<file path="config.mk">
export PLATFORM = ihp-sg13g2
export DESIGN_NAME = alu_issue_stage
export DESIGN_NICKNAME = d
export VERILOG_FILES = /design/src/rtl/alu_issue_stage.sv
export SDC_FILE = /design/constraint.sdc
export NUM_CORES = 1
export LEC_CHECK = 0
export BUFFER_PORTS_ARGS = -buffer_cell sg13g2_buf_2
export CORE_MARGIN = 20
export CORE_UTILIZATION = 51
export DETAILED_ROUTE_END_ITERATION = 6
export PLACE_DENSITY_LB_ADDON = 0.15
export SETUP_SLACK_MARGIN = 0.02
export SYNTH_ARGS = -nofsm -noshare
export SYNTH_HDL_FRONTEND = slang
export SYNTH_SLANG_ARGS = --single-unit
</file>
<file path="constraint.sdc">
create_clock -name CLK -period 1 [get_ports CLK]
set_input_delay 0.05 -clock CLK [delete_from_list [all_inputs] [get_ports CLK]]
set_output_delay 0.05 -clock CLK [all_outputs]
set_load 0.05 [all_outputs]
</file>
<file path="src/rtl/alu_issue_stage.sv">
// Issue stage in front of a combinational alu.
// Requests are buffered in a small FIFO, issued onto registered alu inputs (S1),
// and the alu result is captured into an output register (S2) with valid/ready.
// A carry register lets chained requests take CIN from the previous COUT.
module alu_issue_stage #(
  parameter int WIDTH = 5,
  parameter int SEL_W = 4,
  parameter int DEPTH = 2
) (
  input  logic             CLK,
  input  logic             RST,
  input  logic             IN_VALID,
  output logic             IN_READY,
  input  logic [SEL_W-1:0] IN_OP,
  input  logic [WIDTH-1:0] IN_A,
  input  logic [WIDTH-1:0] IN_B,
  input  logic             IN_CIN,
  input  logic             IN_CHAIN,
  output logic [SEL_W-1:0] MUX_SELECT,
  output logic [WIDTH-1:0] A,
  output logic [WIDTH-1:0] B,
  output logic             CIN,
  input  logic [WIDTH-1:0] SUM,
  input  logic             COUT,
  output logic             OUT_VALID,
  input  logic             OUT_READY,
  output logic [WIDTH-1:0] OUT_SUM,
  output logic             OUT_COUT,
  output logic             OUT_ZERO
);

  localparam int PTR_W = (DEPTH > 1) ? $clog2(DEPTH) : 1;
  localparam int CNT_W = $clog2(DEPTH + 1);
  localparam logic [CNT_W-1:0] DEPTH_C = CNT_W'(DEPTH);
  localparam logic [PTR_W-1:0] LAST_C  = PTR_W'(DEPTH - 1);

  // FIFO storage (data only, never reset)
  logic [SEL_W-1:0] fifo_op_q    [DEPTH];
  logic [WIDTH-1:0] fifo_a_q     [DEPTH];
  logic [WIDTH-1:0] fifo_b_q     [DEPTH];
  logic             fifo_cin_q   [DEPTH];
  logic             fifo_chain_q [DEPTH];

  logic [PTR_W-1:0] wr_ptr_q, wr_ptr_d, rd_ptr_q, rd_ptr_d;
  logic [CNT_W-1:0] count_q, count_d;

  logic             s1_vld_q, s1_vld_d;
  logic [SEL_W-1:0] mux_sel_q, mux_sel_d;
  logic [WIDTH-1:0] a_q, a_d, b_q, b_d;
  logic             cin_q, cin_d;

  logic             s2_vld_q, s2_vld_d;
  logic [WIDTH-1:0] out_sum_q, out_sum_d;
  logic             out_cout_q, out_cout_d;

  logic             carry_q, carry_d;

  logic             in_ready;
  logic             push, pop, s2_load, s1_adv;

  function automatic logic [PTR_W-1:0] ptr_inc(input logic [PTR_W-1:0] p);
    return (p == LAST_C) ? '0 : p + 1'b1;
  endfunction

  // No pop-through: a full FIFO refuses new requests even if the head leaves this cycle.
  assign in_ready = (count_q < DEPTH_C) && !RST;

  // Handshake and pipeline advance decisions
  always_comb begin
    s2_load = !s2_vld_q || OUT_READY;
    s1_adv  = s1_vld_q && s2_load;
    pop     = (count_q != '0) && (!s1_vld_q || s1_adv);
    push    = IN_VALID && in_ready;
  end

  // Write accepted requests into the FIFO
  always_ff @(posedge CLK) begin
    if (push) begin
      fifo_op_q[wr_ptr_q]    <= IN_OP;
      fifo_a_q[wr_ptr_q]     <= IN_A;
      fifo_b_q[wr_ptr_q]     <= IN_B;
      fifo_cin_q[wr_ptr_q]   <= IN_CIN;
      fifo_chain_q[wr_ptr_q] <= IN_CHAIN;
    end
  end

  // Next-state for FIFO pointers, issue regs, result regs and carry
  always_comb begin
    wr_ptr_d = push ? ptr_inc(wr_ptr_q) : wr_ptr_q;
    rd_ptr_d = pop  ? ptr_inc(rd_ptr_q) : rd_ptr_q;
    count_d  = count_q;
    unique case ({push, pop})
      2'b10:   count_d = count_q + 1'b1;
      2'b01:   count_d = count_q - 1'b1;
      default: count_d = count_q;
    endcase

    // S1: issue regs hold their values whenever nothing new is loaded
    s1_vld_d  = pop ? 1'b1 : (s1_adv ? 1'b0 : s1_vld_q);
    mux_sel_d = mux_sel_q;
    a_d       = a_q;
    b_d       = b_q;
    cin_d     = cin_q;
    if (pop) begin
      mux_sel_d = fifo_op_q[rd_ptr_q];
      a_d       = fifo_a_q[rd_ptr_q];
      b_d       = fifo_b_q[rd_ptr_q];
      // A chained op whose predecessor is leaving S1 on this same edge takes the
      // live COUT; otherwise the predecessor's carry is already in carry_q.
      if (fifo_chain_q[rd_ptr_q]) cin_d = s1_adv ? COUT : carry_q;
      else                        cin_d = fifo_cin_q[rd_ptr_q];
    end

    // S2: capture the alu result as S1 advances
    s2_vld_d   = s2_load ? s1_vld_q : s2_vld_q;
    out_sum_d  = s1_adv ? SUM  : out_sum_q;
    out_cout_d = s1_adv ? COUT : out_cout_q;

    carry_d    = s1_adv ? COUT : carry_q;
  end

  // State registers; reset drops everything in flight
  always_ff @(posedge CLK) begin
    if (RST) begin
      wr_ptr_q   <= '0;
      rd_ptr_q   <= '0;
      count_q    <= '0;
      s1_vld_q   <= 1'b0;
      mux_sel_q  <= '0;
      a_q        <= '0;
      b_q        <= '0;
      cin_q      <= 1'b0;
      s2_vld_q   <= 1'b0;
      out_sum_q  <= '0;
      out_cout_q <= 1'b0;
      carry_q    <= 1'b0;
    end else begin
      wr_ptr_q   <= wr_ptr_d;
      rd_ptr_q   <= rd_ptr_d;
      count_q    <= count_d;
      s1_vld_q   <= s1_vld_d;
      mux_sel_q  <= mux_sel_d;
      a_q        <= a_d;
      b_q        <= b_d;
      cin_q      <= cin_d;
      s2_vld_q   <= s2_vld_d;
      out_sum_q  <= out_sum_d;
      out_cout_q <= out_cout_d;
      carry_q    <= carry_d;
    end
  end

  assign IN_READY   = in_ready;
  assign MUX_SELECT = mux_sel_q;
  assign A          = a_q;
  assign B          = b_q;
  assign CIN        = cin_q;
  assign OUT_VALID  = s2_vld_q;
  assign OUT_SUM    = out_sum_q;
  assign OUT_COUT   = out_cout_q;
  assign OUT_ZERO   = (out_sum_q == '0);

endmodule

</file>
==> results of run 1 <==
==> synthesized netlist by cell type (2+ instances only) <==
library cell  number
nand2_1           14
o21ai_1            5
buf_4              2
xor2_1             2
nor2_2             2
nor2b_1           16
nand3_1            4
nor2_1            36
mux2_1            33
buf_2              2
buf_1              4
dfrbpq_1          61
buf_8              6
nand3b_1           2
a21oi_1           40
==> power by group through the flow <==
stage                     registers, uW  clock network (uW)  logic, uW
final                              3940                2050        758
after global routing               3970                2190        829
after CTS                          3940                2080        744
after detailed placement           3970                   0        673
after global placement             3960                   0        659
after floorplan                    4010                   0        453
==> logic make-up after synthesis <==
group | share of synthesized area
simple gates | 0.131
flops | 0.609
compound gates | 0.0854
mux | 0.122
buf+inv | 0.0455
xor+xnor | 0.00591
other cells | 0.00148
==> state kept, by name, summed over array words and instances (netlist names), named ones only <==
register and count:
OUT_COUT 1, fifo_cin_q 2, fifo_a_q 10, OUT_SUM 5, fifo_op_q 8, CIN 1
carry_q 1, A 5, MUX_SELECT 4, wr_ptr_q 1, B 5, s1_vld_q 1
rd_ptr_q 1, fifo_b_q 10, count_q 2, OUT_VALID 1, fifo_chain_q 2
==> worst max-delay path: stages, from the launching register on <==
cell      delay, ps
dfrbpq_2        190
nor4_2          140
nor2b_2         140
buf_8           100
==> layout make-up <==
type / instances / area (sq um) / area share
tie: 61 / 443 / 0.0655
timing repair buffer: 97 / 1120 / 0.165
clock buffer: 29 / 479 / 0.0709
clock inverter: 3 / 16.3 / 0.00242
inverter: 1 / 5.44 / 0.000805
multi-input combinational: 160 / 1710 / 0.252
sequential: 61 / 3000 / 0.443
==> metal layers <==
| layer | wire length, um | track usage | vias to the layer above |
|---|---|---|---|
| Metal1 | - | - | 1132 |
| Metal2 | 4690 | 0.167 | 831 |
| Metal3 | 3340 | 0.0925 | 8 |
| Metal4 | 104 | 0 | 0 |
| Metal5 | 0 | 0 | - |
==> repair_timing <==
action                                 CTS  global route
gates resized for setup                  5            11
setup endpoints to repair                3            23
pin swaps                                0             2
setup buffers                            0             5
endpoints found under the hold margin   43             0
hold buffers                            24             0
==> per-stage QoR <==
step            util  instance area [sq um]  power, uW  hold WS (ps)  TNS, ps
3_3_place_gp   0.621                   5750       4620           221        0
3_5_place_dp   0.621                   5750       4650           226        0
2_1_floorplan      -                   5350       4460           156        0
6_report       0.731                   6760       6740          44.1        0
5_1_grt        0.731                   6760       6990          50.5    -21.8
4_1_cts        0.720                   6670       6770          46.4        0
==> how the worst max path moves through the flow <==
| stage | startpoint | to | slack (ps) | cells after the start |
|---|---|---|---|---|
| final | OUT_SUM[0]$_SDFFE_PP0P_ | OUT_ZERO | 50 | 3 |
| after global routing | OUT_SUM[0]$_SDFFE_PP0P_ | OUT_ZERO | -20 | 3 |
| after CTS | s1_vld_q$_SDFFE_PP0P_ | A[4]$_SDFFE_PP0P_ | 20 | 7 |
| after detailed placement | s1_vld_q$_SDFFE_PP0P_ | MUX_SELECT[1]$_SDFFE_PP0P_ | 20 | 7 |
| after global placement | OUT_VALID$_SDFFE_PP0P_ | A[0]$_SDFFE_PP0P_ | 70 | 7 |
| after floorplan | count_q[1]$_SDFFE_PP0P_ | fifo_cin_q[0]$_DFFE_PP_ | 30 | 5 |
==> impl_metrics.csv, run 1 <==
group,metric,value,unit
power,internal_power,5560,uW
power,leakagePower,0.203,uW
min_path,min_to,"count_q[1]$_SDFFE_PP0P_",
min_path,holdCritStartpoint,"RST",
logic_synthesis,syn_area_per_cell,20.7,sq um
place,placedCellCount,351,
status,status,"finished, violations left",
floorplanning,tap_cells,0,
timing,rsz0062_at_grt,"yes",
place,dp_slack,19.6,ps
job,cap_violations,0,
cells_and_area,layout_commonest_cell,"tiehi",
worst_setup_path,reg2reg_depth,7,
timing,finalHoldViolCount,0,
clock_network,cts_buffers,17,
power,p_comb_frac,0.112,
worst_setup_path,worst-r2r-setup-slack,70,ps
clock_network,clockBufferDepth,2,
floorplanning,dieArea,19100,sq um
routing,routed_wl,8.14,mm
clock_network,insertion_delay,330,ps
routing,via_count,1971,
logic_synthesis,ys_seq_area_frac,0.609,
routing,drc,0,
global_route,overflow,0,
floorplanning,design.core.area,9250,sq um
floorplanning,num_rows,25,
timing,drv_fanout,1,
cells_and_area,finalNonFillerCells,412,
power,p_sw,1180,uW
routing,wl_per_cell,19.8,um
status,violations,"fanout limit",
worst_setup_path,reg2reg_from,"OUT_VALID$_SDFFE_PP0P_",
worst_setup_path,startpoint_type,"register",
place,portBuffers,49,
global_route,globalRouteTotalUtil,0.0624,
routing,vias_per_cell,4.78,
power,pwr-share-clk,0.303,
floorplanning,die_x,138,um
place,dp_hpwl,6.13,mm
cells_and_area,syn_to_final_growth,37.7,%
cells_and_area,diodes,0,
logic_synthesis,synth.cell_area,4910,sq um
clock_network,cts_tree,"built",
min_path,hp-class,"input port to register",
worst_setup_path,worst_setup_path_end_kind,"output pin",
routing,drtIter0Drc,118,
power,pwr-share-seq,0.584,
logic_synthesis,yosys.area.top_type,"dfrbpq_1",
logic_synthesis,syn-instance-count,237,
worst_setup_path,path_class,"register to output pin",
logic_synthesis,ys_ff_latch,61,
cells_and_area,nNetsFinal,425,
clock_network,clock-sinks,61,
clock_network,h-tree-depth,4,
cells_and_area,nFillCells,425,
power,vdd_drop_max,9950,uV
logic_synthesis,synth_flop_cell,"dfrbpq_1",
worst_setup_path,critPathRequiredTime,950,ps
cells_and_area,drive_above_1_share,0.204,
logic_synthesis,netlist_top_cells_area,"dfrbpq_1 61%, mux2_1 12%, a21oi_1 7.4%, nor2_1 5.3%, nor2b_1 3.0%",
global_route,grt_antenna_before_repair,0,
floorplanning,io_pins,50,
clock_network,path_clk_slew,30,ps
cells_and_area,mostFrequentLayoutCells,"61 x tiehi, 57 x dfrbpq_1, 50 x buf_2",
clock_network,clockRootBuffer,"buf_4",
timing,relSlewSlack,0.917,
power,power_density,997,nW/um^2
floorplanning,die_h,138,um
timing,finalCritPeriodShare,0.951,
timing,period_needed,951,ps
global_route,grt_pass1_vias,2098,
logic_synthesis,yosysUniqueCellTypes,23,
global_route,grt_max_degree,17,
min_path,hold_path_depth,3,
timing,fmax,1.05,GHz
timing,slew_violations,0,
timing,worst_slack,49.4,ps
worst_setup_path,timing.rr.end,"CIN$_SDFFE_PP0P_",
timing,skew,2.70,ps
floorplanning,initial_core_util,0.531,
logic_synthesis,yosysWarningCount,1,
timing,setup_violations,0,
routing,ant_nets,0,
worst_setup_path,worstPathMaxFanout,3,
power,switching_share,0.175,
worst_setup_path,cp.arrival,900,ps
logic_synthesis,synth_top_area_share,0.609,
place,place_congestion,0.504,
routing,dr.pass1.iters,4,
global_route,grt_pass1_wl,13.1,mm
timing,tightest_slew,209,ps
No activity file was read; power rests on OpenSTA's default activity.
==> run 2, diff against run 1 <==
Settings changed: HOLD_SLACK_MARGIN from default to 0.12.
==> impl_metrics.csv, run 2 (synthesis gave the netlist of run 1 again) <==
group,metric,value,unit
status,status,"finished, violations left",
status,violations,"fanout limit",
cells_and_area,finalNonFillerCells,412,
timing,worst_slack,49.3,ps
clock_network,insertion_delay,330,ps
cells_and_area,fin_util,0.732,
worst_setup_path,startpoint_type,"register",
cells_and_area,nNetsFinal,425,
timing,finalHoldViolCount,0,
min_path,min_to,"OUT_SUM[4]$_SDFFE_PP0P_",
timing,period_needed,951,ps
routing,dr.pass1.iters,4,
clock_network,clockRootBuffer,"buf_4",
min_path,holdCritStartpoint,"SUM[4]",
routing,ant_nets,0,
global_route,globalRouteTotalUtil,0.0625,
min_path,hold_path_depth,4,
routing,wl_per_cell,19.8,um
worst_setup_path,worstPathMaxFanout,3,
routing,drtIter0Drc,118,
timing,setup_violations,0,
job,cap_violations,0,
floorplanning,die_h,138,um
worst_setup_path,reg2reg_from,"OUT_VALID$_SDFFE_PP0P_",
power,power_density,996,nW/um^2
worst_setup_path,worst_setup_path_end_kind,"output pin",
min_path,hp-class,"input port to register",
worst_setup_path,path_class,"register to output pin",
cells_and_area,top_regs,"fifo_a_q: 10 flops, fifo_b_q: 10 flops, fifo_op_q: 8 flops",
power,pwr-share-seq,0.584,
floorplanning,num_rows,25,
routing,routed_wl,8.14,mm
global_route,grt_antenna_before_repair,0,
timing,fmax,1.05,GHz
cells_and_area,diodes,0,
clock_network,clock-sinks,61,
clock_network,h-tree-depth,4,
cells_and_area,nFillCells,422,
power,vdd_drop_max,9960,uV
timing,rsz0062_at_grt,"yes",
worst_setup_path,startpoint,"OUT_SUM[0]$_SDFFE_PP0P_",
floorplanning,dieArea,19100,sq um
timing,relSlewSlack,0.920,
place,dp_hpwl,6.13,mm
global_route,grt_pass1_wl,13.1,mm
place,portBuffers,49,
cells_and_area,mostFrequentLayoutCells,"61 x tiehi, 57 x dfrbpq_1, 50 x buf_2",
global_route,grt_pass1_vias,2098,
floorplanning,io_pins,50,
clock_network,cts_buffers,17,
place,place_congestion,0.504,
routing,via_count,1976,
power,switching_share,0.175,
place,placedCellCount,351,
clock_network,path_clk_slew,30,ps
timing,skew,2.72,ps
floorplanning,tap_cells,0,
floorplanning,design.core.area,9250,sq um
timing,drv_fanout,1,
timing,slew_violations,0,
timing,finalCritPeriodShare,0.951,
timing,tightest_slew,200,ps
worst_setup_path,critPathRequiredTime,950,ps
routing,drc,0,
power,power,6740,uW
worst_setup_path,reg2reg_depth,7,
place,placed_area,5750,sq um
worst_setup_path,cp.arrival,900,ps
place,dp_slack,19.6,ps
cells_and_area,design_area,6770,sq um
power,p_comb_frac,0.113,
worst_setup_path,worst-r2r-setup-slack,70,ps
cells_and_area,layout_commonest_cell,"tiehi",
global_route,grt_max_degree,17,
power,pwr-share-clk,0.303,
cells_and_area,drive_above_1_share,0.204,
clock_network,cts_tree,"built",
power,internal_power,5570,uW
clock_network,clockBufferDepth,2,
floorplanning,die_x,138,um
global_route,overflow,0,
routing,vias_per_cell,4.80,
power,p_sw,1180,uW
cells_and_area,syn_to_final_growth,37.9,%
power,leakagePower,0.203,uW
floorplanning,initial_core_util,0.531,
worst_setup_path,timing.rr.end,"CIN$_SDFFE_PP0P_",
==> run 2: cell types whose count changed in the layout (fill, tap and decap cells not counted), sizes merged <==
cell,change
buf,-1
dlygate4sd3,+1
==> run 2: area by class of cell <==
| class | count | area, sq um | area share |
|---|---|---|---|
| flip-flops and latches | 61 | 3000 | 0.443 |
| multi-input cells | 160 | 1710 | 0.252 |
| inverters | 1 | 5.44 | 0.000804 |
| repair buffers | 97 | 1120 | 0.166 |
| clock inverters | 3 | 16.3 | 0.00241 |
| tie cells | 61 | 443 | 0.0654 |
| clock buffers | 29 | 479 | 0.0708 |
==> run 2: metrics by stage <==
stage          hold slack (ps)  TNS, ps
2_1_floorplan              156        0
3_5_place_dp               226        0
5_1_grt                    244    -21.7
6_report                   266        0
3_3_place_gp               221        0
4_1_cts                    263        0
==> run 2: power by group through the flow <==
stage / Sequential [uW] / Combinational [uW] / Clock, uW
2_1_floorplan: 4010 / 453 / 0
5_1_grt: 3970 / 830 / 2190
4_1_cts: 3940 / 747 / 2080
3_3_place_gp: 3960 / 659 / 0
6_report: 3940 / 759 / 2050
3_5_place_dp: 3970 / 673 / 0
==> run 2: metal layers <==
layer	up-vias	wire, um	GRT usage
Metal1	1132	-	-
Metal2	833	4690	0.167
Metal3	11	3330	0.0926
Metal4	0	122	0
Metal5	-	0	0
==> run 2: worst max path at each step <==
stage,to,slack [ps],cells past startpoint
2_1_floorplan,fifo_cin_q[0]$_DFFE_PP_,30,5
3_3_place_gp,A[0]$_SDFFE_PP0P_,70,7
3_5_place_dp,MUX_SELECT[1]$_SDFFE_PP0P_,20,7
4_1_cts,A[4]$_SDFFE_PP0P_,20,7
5_1_grt,OUT_ZERO,-20,3
6_report,OUT_ZERO,50,3
==> run 2: repair_timing <==
action	CTS	global route
hold buffers	25	0
setup endpoints to repair	3	23
setup buffers	0	4
resized for setup	5	11
endpoints found under the hold margin	46	0
pin swaps	0	2
==> run 2: critical path: stages, from the launching register on <==
cell and delay (ps):
dfrbpq_2 190, nor4_2 140, nor2b_2 140, buf_8 100
==> run 3, diff against run 2 <==
Settings changed: CORE_UTILIZATION 51 to 40.
==> impl_metrics.csv, run 3 (synthesis gave the netlist of run 1 again) <==
group,metric,value,unit
routing,via_count,1952,
cells_and_area,nNetsFinal,430,
cells_and_area,top_regs,"fifo_a_q: 10 flops, fifo_b_q: 10 flops, fifo_op_q: 8 flops",
place,placedCellCount,352,
routing,dr.pass1.iters,4,
power,power,6780,uW
floorplanning,io_pins,50,
routing,routed_wl,8.41,mm
routing,wl_per_cell,20.2,um
routing,ant_nets,0,
power,power_density,998,nW/um^2
routing,drtIter0Drc,59,
floorplanning,die_h,151,um
timing,setup_violations,0,
cells_and_area,nFillCells,651,
timing,rsz0062_at_grt,"yes",
cells_and_area,layout_commonest_cell,"tiehi",
clock_network,insertion_delay,330,ps
floorplanning,die_x,151,um
clock_network,clock-sinks,61,
timing,drv_fanout,1,
clock_network,clockBufferDepth,2,
worst_setup_path,path_class,"register to output pin",
floorplanning,initial_core_util,0.420,
floorplanning,dieArea,22700,sq um
timing,worst_slack,50.7,ps
status,violations,"fanout limit",
cells_and_area,syn_to_final_growth,38.2,%
place,portBuffers,49,
routing,drc,0,
power,vdd_drop_max,7890,uV
routing,vias_per_cell,4.68,
job,cap_violations,0,
global_route,grt_antenna_before_repair,0,
global_route,overflow,0,
timing,hold_slack,240,ps
floorplanning,num_rows,28,
floorplanning,tap_cells,0,
timing,slew_violations,0,
worst_setup_path,slowest_stage,"dfrbpq_2",
timing,fmax,1.05,GHz
timing,finalCritPeriodShare,0.949,
floorplanning,design.core.area,11700,sq um
clock_network,path_clk_slew,30,ps
cells_and_area,mostFrequentLayoutCells,"61 x tiehi, 55 x dfrbpq_1, 52 x buf_2",
global_route,grt_pass1_vias,2079,
cells_and_area,finalNonFillerCells,417,
worst_setup_path,cp.arrival,900,ps
global_route,grt_max_degree,17,
cells_and_area,multiInputGateArea,1710,sq um
clock_network,cts_buffers,17,
status,status,"finished, violations left",
worst_setup_path,crit_chain,"nor4_2 > nor2b_2 > buf_8",
timing,relSlewSlack,0.922,
place,dp_hpwl,6.14,mm
place,place_congestion,0.505,
min_path,hp-class,"input port to register",
worst_setup_path,startpoint_type,"register",
cells_and_area,drive_above_1_share,0.209,
cells_and_area,fin_util,0.581,
cells_and_area,diodes,0,
worst_setup_path,worstPathMaxFanout,3,
clock_network,h-tree-depth,4,
power,leakagePower,0.347,uW
worst_setup_path,worst_setup_path_end_kind,"output pin",
worst_setup_path,critPathRequiredTime,950,ps
clock_network,clockRootBuffer,"buf_4",
global_route,grt_pass1_wl,12.9,mm
timing,tightest_slew,196,ps
clock_network,cts_tree,"built",
global_route,globalRouteTotalUtil,0.0538,
cells_and_area,seq_area,3000,sq um
place,dp_slack,66.7,ps
timing,finalHoldViolCount,0,
timing,skew,2.37,ps
worst_setup_path,critPathMaxStageDelay,190,ps
timing,period_needed,949,ps
## run 3: repair_timing
item	in CTS	in global routing
setup buffers	0	8
gates resized for setup	4	9
hold buffers	25	0
pin swaps	0	2
endpoints found under the setup margin	1	15
endpoints found under the hold margin	53	0
## run 3: layer usage
metal | up-vias | GRT usage | routed length (um)
Metal5 | - | 0 | 0
Metal4 | 0 | 0 | 162
Metal3 | 17 | 0.0868 | 3770
Metal2 | 798 | 0.134 | 4470
Metal1 | 1137 | - | -
## run 3: power by group
part | switching (uW) | internal (uW) | total (uW)
combinational | 334 | 412 | 747
sequential | 139 | 3800 | 3940
clock | 739 | 1350 | 2090
total | 1210 | 5560 | 6780
## run 3: through the flow
step	setup TNS [ps]	area [sq um]
6_report	0	6790
5_1_grt	-28.7	6790
4_1_cts	0	6700
3_5_place_dp	0	5770
3_3_place_gp	0	5770
2_1_floorplan	0	5350
## run 3: worst max-delay path: cells and delay by family (launching register included)
kind                   cells  cell delay [ps]
DFF                        1              190
and+or+nand+nor            2              280
buffers and inverters      1              100
## run 3: path summary, 6_finish.rpt
path / start / end / slack (ps) / cells after the start
setup / recovery: OUT_SUM[2]$_SDFFE_PP0P_ / OUT_ZERO / 50 / 3
hold / removal: RST / count_q[0]$_SDFFE_PP0P_ / 240 / 3
setup reg to reg: OUT_VALID$_SDFFE_PP0P_ / A[3]$_SDFFE_PP0P_ / 90 / 7
hold reg to reg: CIN$_SDFFE_PP0P_ / CIN$_SDFFE_PP0P_ / 300 / 2
## run 3: final cells by class
cell class,instances,area share
Clock buffer,29,0.0706
Clock inverter,3,0.00241
Inverter,1,0.000802
Multi-Input combinational cell,160,0.251
Sequential cell,61,0.442
Tie cell,61,0.0652
Timing Repair Buffer,102,0.168
